<file path="src/rtl/tt6_uart_tx.sv">
// FIFO-buffered 8N1 UART transmitter for the experiment-six core's output bytes.
// Each byte accepted on din is sent LSB first on tx. Each bit is held for CLK_DIV clock cycles.
module tt6_uart_tx #(
    parameter int CLK_DIV = 104,
    parameter int DEPTH   = 4
) (
    input  logic                     clk,
    input  logic                     rst,
    input  logic                     ena,
    input  logic [7:0]               din,
    input  logic                     din_valid,
    output logic                     din_ready,
    output logic                     tx,
    output logic                     tx_oe,
    output logic                     busy,
    output logic [$clog2(DEPTH):0]   level,
    output logic [1:0]               fsm_state
);

    localparam int PW = $clog2(DEPTH);
    localparam int LW = PW + 1;
    localparam int TW = $clog2(CLK_DIV);
    localparam logic [TW-1:0] TIMER_MAX = TW'(CLK_DIV - 1);

    typedef enum logic [1:0] {IDLE, START, DATA, STOP} state_t;

    state_t          state, state_next;
    logic [TW-1:0]   timer, timer_next;
    logic [2:0]      bit_idx, bit_next;
    logic [7:0]      shreg, shreg_next;
    logic            tx_q, tx_next;
    logic            pop, push, full, can_pop, bit_end;

    logic [7:0]      mem [DEPTH];
    logic [PW-1:0]   wr_ptr, rd_ptr;

    // Handshake: a byte transfers on a rising edge where din_valid && din_ready.
    // din_ready depends only on level, so it never depends on din_valid.
    assign full      = (level == LW'(DEPTH));
    assign din_ready = !full;
    assign push      = din_valid && din_ready;
    assign can_pop   = ena && (level != '0);
    assign bit_end   = (timer == TIMER_MAX);

    assign tx        = tx_q;
    assign tx_oe     = 1'b1;
    assign busy      = (state != IDLE);
    assign fsm_state = state;

    always_ff @(posedge clk) begin
        if (push) begin
            mem[wr_ptr] <= din;
        end
    end

    always_ff @(posedge clk or posedge rst) begin
        if (rst) begin
            wr_ptr <= '0;
            rd_ptr <= '0;
            level  <= '0;
        end else begin
            if (push) wr_ptr <= wr_ptr + PW'(1);
            if (pop)  rd_ptr <= rd_ptr + PW'(1);
            case ({push, pop})
                2'b10:   level <= level + LW'(1);
                2'b01:   level <= level - LW'(1);
                default: level <= level;
            endcase
        end
    end

    always_ff @(posedge clk or posedge rst) begin
        if (rst) begin
            state   <= IDLE;
            timer   <= '0;
            bit_idx <= '0;
            shreg   <= '0;
            tx_q    <= 1'b1;
        end else begin
            state   <= state_next;
            timer   <= timer_next;
            bit_idx <= bit_next;
            shreg   <= shreg_next;
            tx_q    <= tx_next;
        end
    end

    // tx_next holds the level of the bit that starts on this edge.
    // That keeps tx registered and still aligned to the bit boundary.
    always_comb begin
        state_next = state;
        timer_next = timer + TW'(1);
        bit_next   = bit_idx;
        shreg_next = shreg;
        tx_next    = tx_q;
        pop        = 1'b0;
        case (state)
            IDLE: begin
                timer_next = '0;
                tx_next    = 1'b1;
                if (can_pop) begin
                    pop        = 1'b1;
                    shreg_next = mem[rd_ptr];
                    state_next = START;
                    tx_next    = 1'b0;
                end
            end
            START: begin
                if (bit_end) begin
                    timer_next = '0;
                    bit_next   = '0;
                    state_next = DATA;
                    tx_next    = shreg[0];
                end
            end
            DATA: begin
                if (bit_end) begin
                    timer_next = '0;
                    shreg_next = shreg >> 1;
                    if (bit_idx == 3'd7) begin
                        state_next = STOP;
                        tx_next    = 1'b1;
                    end else begin
                        bit_next = bit_idx + 3'd1;
                        tx_next  = shreg[1];
                    end
                end
            end
            STOP: begin
                if (bit_end) begin
                    timer_next = '0;
                    if (can_pop) begin
                        pop        = 1'b1;
                        shreg_next = mem[rd_ptr];
                        state_next = START;
                        tx_next    = 1'b0;
                    end else begin
                        state_next = IDLE;
                        tx_next    = 1'b1;
                    end
                end
            end
            default: begin
                state_next = IDLE;
                tx_next    = 1'b1;
            end
        endcase
    end

endmodule

</file>
<file path="config.mk">
export PLATFORM = asap7
export DESIGN_NAME = tt6_uart_tx
export DESIGN_NICKNAME = d
export VERILOG_FILES = /design/src/rtl/tt6_uart_tx.sv
export SDC_FILE = /design/constraint.sdc
export NUM_CORES = 1
export LEC_CHECK = 0
export ABC_CLOCK_PERIOD_IN_PS = 288
export BUFFER_PORTS_ARGS = -buffer_cell BUFx4_ASAP7_75t_R
export CAP_MARGIN = 20
export CORE_ASPECT_RATIO = 2
export CORE_MARGIN = 0.5
export CORE_UTILIZATION = 60
export CORNER = BC
export DETAILED_ROUTE_END_ITERATION = 6
export GPL_ROUTABILITY_DRIVEN = 1
export GPL_TIMING_DRIVEN = 0
export PLACE_DENSITY = 0.81
export SETUP_SLACK_MARGIN = 30.0
export SLEW_MARGIN = 20
export SYNTH_ARGS = -nofsm -noshare
export SYNTH_HDL_FRONTEND = slang
export SYNTH_SLANG_ARGS = --single-unit
</file>
<file path="constraint.sdc">
# times in ps, capacitances in fF
create_clock -name clk -period 288 [get_ports clk]
set_input_delay 57.6 -clock clk [delete_from_list [all_inputs] [get_ports clk]]
set_output_delay 57.6 -clock clk [all_outputs]
set_load 2 [all_outputs]
</file>
* After elaboration in Yosys (flattened, before gate mapping)
Memory sizes are Yosys's and may differ from the RTL's.
Cells that the tools add are included.
** Storage, ports and cells
- Register bits after elaboration :: 28
- RAM bits :: 32
- Input port bits :: 12
- Output and inout bits :: 9
- Logic and storage cells :: 72
- Memories :: 1
** Cells by class
- Add/sub/neg operators :: 6
- Eq/ne operators :: 14
- Muxes and demuxes :: 29
- Reduce and logical (&&, ||, !) cells :: 14
** Memory list
- mem :: words 4, bits a word 8, read ports 1, clocked after memory_dff 0, write ports 1, line 34 : logic [7:0] mem [DEPTH];
** Operator list (count)
- two-way mux 8 bit :: 3
- case mux 8 bit (3 select lines) :: 1
- case mux 7 bit (2 select lines) :: 1
- != test 2 bit (second input constant) :: 6
- case mux 3 bit (2 select lines) :: 2
- two-way mux 1 bit :: 10
- two-way mux 2 bit :: 5
- two-way mux 3 bit :: 3
- case mux 2 bit (4 select lines) :: 1
- adder 7 x 1 -> 7 bit (second input constant) :: 1
- equality test 7 bit (second input constant) :: 1
- two-way mux 7 bit :: 1
- adder 3 x 1 -> 3 bit (second input constant) :: 2
- equality test 2 bit (second input constant) :: 3
- equality test 3 bit (second input constant) :: 2
- AND reduction 3 bit :: 2
- nonzero test 2 bit :: 3
- nonzero test 3 bit :: 2
- AND reduction 5 bit :: 1
- adder 2 x 1 -> 2 bit (second input constant) :: 2
- equality test 2 x 1 -> 1 bit (second input constant) :: 2
- case mux 1 bit (4 select lines) :: 1
- AND reduction 4 bit :: 1
- OR reduction 3 bit :: 1
- other kinds (5) :: 6

* Logic depth before layout (Yosys ltp)
Gate-level depths: netlist of run 1.
- Word-level depth :: 7
- Mapped depth :: 9
- Gate-level depth less buffers :: 5

* Worst setup path after synthesis of run 1
OpenSTA, ideal clock, no wires.
- Path type :: register to register
- Start :: reg timer[0]
- End :: reg shreg[2]
- Setup time :: 14.6 ps
- Data arrival time :: 200.0 ps
- Required time :: 273.4 ps
- Path slack :: 73.4 ps
- Stages on the path, launching flop included :: 9
- Path buffers :: 3
- Clock period less this slack :: 214.6 ps
- Path through :: DFFASRHQNx1 -> OR4x1 -> OR3x1 -> BUFx6f -> AO22x2 -> BUFx6f -> BUFx12f -> NAND2x1 -> OA21x2
** On the way
- Word-level cells in the longest chain between the ends :: 3
- Elaborated cells between the ends (all ways) :: 4
- Those cells by class :: eq/ne: 3; reduce/logical: 1
** RTL lines
- from (decl) :: line 28 : logic [TW-1:0] timer, timer_next;
- from (signal assigned) :: line 81 : timer <= timer_next;
- equality test 7 bit (*) :: line 43 : assign bit_end = (timer == TIMER_MAX);
- != test 2 bit (no line)
- AND reduction 3 bit (no line) (*)
- to (signal assigned) :: line 83 : shreg <= shreg_next;
- to (decl) :: line 30 : logic [7:0] shreg, shreg_next;
Every way passes the cells marked *; elsewhere a longest branch is shown, timed or not.
A chain may end at the register's enable or synchronous reset.

* Worst setup path in the final report of run 1
- Start :: reg state[0] (netlist: fsm_state[0])
- End :: out busy
** On the way
- Word-level cells in the longest chain between the ends :: 1
** RTL lines
- from (decl) :: line 27 : state_t state, state_next;
- from (signal assigned) :: line 80 : state <= state_next;
- nonzero test 2 bit :: line 47 : assign busy = (state != IDLE);
- to (decl) :: line 15 : output logic busy,
Every way passes these cells.

==> results.json, run 1 <==
{
  "cts_root_buffer": "BUFx4",
  "worst-path-max-fanout": 10,
  "drc_errors": 0,
  "drtIter0Drc": 50,
  "ios": 21,
  "ir_drop_v": 0.00565,
  "synth_comb_area_leader": "compound AO/OA/AOI/OAI gates",
  "cts_setup_buffers": 0,
  "drt-total-wl_um": 769,
  "hp-class": "in -> reg",
  "synth_xor_area_share_pct": 3.22,
  "post-route-util_pct": 71.1,
  "final_cell_mix": "AO21x1, DFFHQNx1, INVx1",
  "track_usage_pct": 11.1,
  "wire_per_inst_um": 1.60,
  "clock_latency_ps": 46,
  "post_dp_cell_area_um2": 51.1,
  "post-route-period-util_pct": 83.4,
  "finalInstanceArea_um2": 52.7,
  "area_growth_pct": 16.4,
  "synth_cell_type_count": 39,
  "grt_pass1_wl_mm": 1.28,
  "fp.dieH_um": 13.3,
  "tns_ps": 0,
  "min_period_ps": 240,
  "viasPerCell": 6.06,
  "dp_hpwl_um": 594,
  "firstDrtPassIters": 3,
  "swShare_pct": 35.5,
  "clockBufferDepth": 2,
  "row_count": 45,
  "report.final.slew_viol_count": 0,
  "comb_power_share_pct": 48.3,
  "synthCells": 327,
  "cp.arrival_ps": 183,
  "slew_headroom_pct": 43.6,
  "cts_sinks": 60,
  "required_ps": 230,
  "worst_slew_pin_slew_ps": 180,
  "avgSynthCellArea_um2": 0.138,
  "ctsResizeCount": 0,
  "drive_above_1_share_pct": 29.2,
  "cts_buffers": 9,
  "yosysTopAreaCellShare_pct": 23.4,
  "die_x_um": 7.14,
  "yosys.area_share.simple_pct": 21.2,
  "switching_power_uw": 603,
  "hold_violations": 0,
  "clkPwrFrac_pct": 13.8,
  "synth_fa_ha_area_share_pct": 0,
  "die_area_um2": 94.9,
  "ys_seq_area_share_pct": 44.1,
  "seqPwrFrac_pct": 37.9,
  "rsz0062_at_grt": "no",
  "gp_congestion": 0.523,
  "synth_compound_area_share_pct": 22.5,
  "vias": 2908,
  "coreArea_um2": 74.1,
  "ys_ff_latch": 60,
  "p_leak_uw": 0.0291,
  "num_antenna_cells": 0,
  "cts_tree": "done",
  "htree_levels": 3,
  "final_common_cell": "AO21x1",
  "end_kind": "output port",
  "intPower_uw": 1100,
  "ys.flop_type": "DFFHQNx1",
  "start_util_pct": 61.1,
  "grt_max_degree": 29,
  "grt_pass1_vias": 2795,
  "synthesis.area_um2": 45.3,
  "postRouteAntennaNets": 0,
  "holdBufCountCts": 0,
  "grt-ovfl-total": 0,
  "cap_violations": 0,
  "critPathKind": "reg -> out",
  "clk_pin_slew_ps": 16,
  "synth_area_leaders": "DFFASRHQNx1, DFFHQNx1, AO21x1, NAND2x1, NOR2x1",
  "yosysTopAreaCell": "DFFASRHQNx1",
  "nets": 397,
  "p_per_area_mw_per_mm2": 32200,
  "skew_ps": 3.20,
  "synth-async-reset-ratio_pct": 46.7,
  "io_buffers": 19,
  "status": "completed",
  "critPathLaunchType": "register",
  "ys_warn_count": 1,
  "setup_viol_count_final": 0,
  "max_freq_mhz": 4160
}
## final cells by class
cell class	count	area (µm²)
inverter	33	1.47
fill	401	21.4
buffer	26	2.58
sequential	60	19.9
clock buffer	12	1.34
tap	90	2.62
multi-input combinational	207	21.2
timing repair buffer	19	1.94
tie	29	1.27
clock inverter	4	0.292
## power by group through the flow
stage | clock network (µW) | registers (µW) | logic, µW
after floorplan | 0 | 642 | 717
after global placement | 0 | 651 | 811
after detailed placement | 0 | 653 | 818
after CTS | 236 | 644 | 821
after global routing | 245 | 652 | 856
final | 235 | 643 | 821
## flip-flops by register name, summed over array words and instances, names as in the netlist
signal and count:
bit_idx 3, fsm_state 2, level 3, mem 32, rd_ptr 2, shreg 8, timer 7, tx 1
wr_ptr 2
## worst max-delay path, cell delays in order (launching register included)
cell	delay, ps
DFFASRHQNx1	40
BUFx3	23
NAND2x1	20
BUFx2	29
BUFx4	25
## routing by layer
metal  wire [µm]  up-vias  track usage [%]
M1             -     1183                -
M5            18        0             4.01
M3           462       90             26.6
M7             0        -                0
M2           257     1616             19.6
M4            30       19             2.69
M6             0        0                0
## Yosys cell counts (all sizes together), types with 7 or more instances
| library cell | number |
|---|---|
| OA21 | 10 |
| AND4 | 10 |
| OR3 | 11 |
| AO21 | 47 |
| NAND2 | 28 |
| INV | 33 |
| XNOR2 | 7 |
| BUF | 26 |
| DFFHQN | 32 |
| DFFASRHQN | 28 |
| AOI211 | 10 |
| OA211 | 13 |
| NOR2 | 28 |
| AND2 | 9 |
| AND3 | 8 |
## through the flow
step / instances / power (µW) / setup slack [ps] / hold slack, ps
2_1_floorplan: 355 / 1360 / 73.4 / 43.6
3_3_place_gp: 464 / 1460 / 61.0 / 44.6
3_5_place_dp: 464 / 1470 / 59.9 / 44.8
4_1_cts: 480 / 1700 / 48.0 / 30.8
5_1_grt: 480 / 1750 / 40.7 / 29.9
6_report: 480 / 1700 / 47.8 / 31.6
## logic make-up after synthesis
group	count (synthesis)
simple gates	104
compound gates	94
flops	60
buf+inv	59
xor+xnor	9
other cells	1
## path summary, 6_finish.rpt
check / startpoint / endpoint / slack, ps / depth (start not counted)
max: fsm_state[0] / busy / 48 / 4
min reg2reg: mem[3][5] / mem[3][5] / 45 / 2
max in group asynchronous: rst / tx / 160 / 2
max reg2reg: timer[0] / shreg[2] / 53 / 8
min: din[3] / mem[1][3] / 32 / 2
min in group asynchronous: rst / level[0] / 55 / 2
No activity file was read; power rests on OpenSTA's default activity.
==> run 2, diff against run 1 <==
--- a/config.mk
+++ b/config.mk
@@ -5,17 +5,17 @@
 export SDC_FILE = /design/constraint.sdc
 export NUM_CORES = 1
 export LEC_CHECK = 0
-export ABC_CLOCK_PERIOD_IN_PS = 288
+export ABC_CLOCK_PERIOD_IN_PS = 205
 export BUFFER_PORTS_ARGS = -buffer_cell BUFx4_ASAP7_75t_R
 export CAP_MARGIN = 20
 export CORE_ASPECT_RATIO = 2
 export CORE_MARGIN = 0.5
-export CORE_UTILIZATION = 60
+export CORE_UTILIZATION = 55
 export CORNER = BC
 export DETAILED_ROUTE_END_ITERATION = 6
 export GPL_ROUTABILITY_DRIVEN = 1
 export GPL_TIMING_DRIVEN = 0
-export PLACE_DENSITY = 0.81
+export PLACE_DENSITY = 0.78
 export SETUP_SLACK_MARGIN = 30.0
 export SLEW_MARGIN = 20
 export SYNTH_ARGS = -nofsm -noshare
==> constraint.sdc (replaced) <==
# times in ps, capacitances in fF
create_clock -name clk -period 205 [get_ports clk]
set_input_delay 41 -clock clk [delete_from_list [all_inputs] [get_ports clk]]
set_output_delay 41 -clock clk [all_outputs]
set_load 2 [all_outputs]
==> results.json, run 2 (synthesis results as in run 1) <==
{
  "status": "finished with violations",
  "violations": "negative setup slack",
  "drc_errors": 0,
  "pre_cts_ws_ps": -22.2,
  "worst_slew_pin_slew_ps": 176,
  "final_common_cell": "AO21x1",
  "p_leak_uw": 0.0415,
  "critPathKind": "reg -> reg",
  "tns_ps": -0.768,
  "grt_max_degree": 29,
  "vias": 3259,
  "hp-class": "in -> reg",
  "grt_pass1_wl_mm": 1.51,
  "row_count": 47,
  "setup_viol_count_final": 3,
  "wl_m3_um": 615,
  "cpMostUsedCell": "BUFx6f",
  "firstDrtPassIters": 2,
  "dp_cells": 468,
  "holdBufCountCts": 0,
  "fp.dieH_um": 13.8,
  "clock_latency_ps": 47,
  "cts_buffers": 9,
  "ios": 21,
  "die_x_um": 7.42,
  "htree_levels": 3,
  "hold_violations": 0,
  "ir_drop_v": 0.00962,
  "slowest_stage": "DFFASRHQNx1",
  "cts_sinks": 60,
  "skew_ps": 3.59,
  "clk_pin_slew_ps": 18,
  "area_growth_pct": 37.4,
  "critPathLaunchType": "register",
  "clockBufferDepth": 2,
  "m4WireLength_um": 37,
  "start_util_pct": 56.0,
  "crit_chain": "OR4x1, OR3x1, BUFx6f, AO22x2, BUFx6f, BUFx12f, NAND2x1, OA21x2",
  "viasPerCell": 6.14,
  "cap_violations": 0,
  "wire_per_inst_um": 1.80,
  "max_freq_mhz": 4870,
  "nets": 444,
  "cts_tree": "done",
  "gp_congestion": 0.525,
  "grt-ovfl-total": 0,
  "critPathTopFamily": "simple AND/OR/NAND/NOR gates",
  "required_ps": 238,
  "coreArea_um2": 80.9,
  "grt_pass1_vias": 3193,
  "num_antenna_cells": 0,
  "fin_cells": 531,
  "setup_ws_ps": -0.518,
  "drt-total-wl_um": 957,
  "die_area_um2": 103,
  "crit_path_max_incr_delay_ps": 45,
  "whs_ps": 12.9,
  "cts_root_buffer": "BUFx4",
  "wirelength_m2_um": 284,
  "p_per_area_mw_per_mm2": 46800,
  "final_cell_mix": "AO21x1, BUFx6f, DFFHQNx1",
  "largest-register": "mem",
  "rsz0062_at_grt": "yes",
  "postRouteAntennaNets": 0,
  "rrSetupSlack_ps": -0.5,
  "min_period_ps": 206,
  "path_buf_inv": 3,
  "dp_hpwl_um": 609,
  "end_kind": "register",
  "cp.arrival_ps": 238,
  "slew_headroom_pct": 44.9,
  "report.final.slew_viol_count": 0,
  "track_usage_pct": 12.0,
  "largestRegisters": "mem x32, shreg x8, timer x7",
  "io_buffers": 19,
  "drive_above_1_share_pct": 43.9,
  "drtIter0Drc": 68,
  "post-route-period-util_pct": 100,
  "largest_reg_flops": 32,
  "worst-path-max-fanout": 7
}
run 2: changes by cell type in the layout (fill, tap and decap cells not counted), moves of 2 or more:
cell	delta
NOR2x2	+20
BUFx12f	+5
BUFx6f	+30
NAND2x2	+6
BUFx3	+24
NAND2x1	-6
NOR2x1	-20
BUFx24	+2
BUFx4	-6
INVx4	+2
INVx1	-3
INVx5	+2
BUFx2	-7
run 2: cell type report:
| cell class | instances | area, µm² |
|---|---|---|
| buffer | 26 | 3.57 |
| clock buffer | 12 | 2.03 |
| clock inverter | 4 | 0.292 |
| fill | 377 | 18.7 |
| inverter | 33 | 1.66 |
| multi-input combinational | 207 | 23.0 |
| sequential | 60 | 19.9 |
| tap | 94 | 2.74 |
| tie | 29 | 1.27 |
| timing repair buffer | 66 | 7.68 |
run 2: layer usage:
metal	global-route usage (%)	part of all wire, %	vias up
M7	0	0	-
M5	4.22	2.0	0
M4	2.43	3.9	25
M6	0	0	0
M2	19.5	30	1839
M1	-	-	1276
M3	30.9	64	119
run 2: what timing repair did:
item	in CTS	in global routing
resized for setup	49	33
endpoints found under the setup margin	53	55
pin swaps	17	17
gates cloned	3	0
setup buffers	34	10
run 2: worst paths after layout:
path                            from        end  depth (start not counted)
max                         timer[1]   shreg[0]                          8
min                           din[5]  mem[0][5]                          2
max reg2reg                 timer[1]   shreg[0]                          8
min reg2reg                mem[3][4]  mem[3][4]                          2
max in group asynchronous        rst         tx                          2
min in group asynchronous        rst  wr_ptr[0]                          2
run 2: where the power goes:
part / total (µW) / leakage [µW] / switching (µW) / internal (µW)
Combinational: 1530 / 0.0313 / 664 / 862
Clock: 457 / 0.00202 / 180 / 276
Sequential: 928 / 0.00817 / 164 / 765
Total: 2910 / 0.0415 / 1010 / 1900
run 2: worst register-to-register path, stage delays in order, from the launching register on:
cell         delay (ps)
DFFASRHQNx1          45
OR4x1                31
OR3x1                24
BUFx6f               15
AO22x2               20
BUFx6f               15
BUFx12f              15
NAND2x1               9
OA21x2               17
run 2: through the flow:
stage | cell area [µm²] | utilization [%] | power [µW]
finish | 62.2 | 76.9 | 2910
CTS | 59.9 | 74.0 | 2800
floorplan | 47.5 | - | 1970
global placement | 52.2 | 64.6 | 2110
global route | 62.2 | 76.9 | 2990
detailed placement | 52.2 | 64.6 | 2130
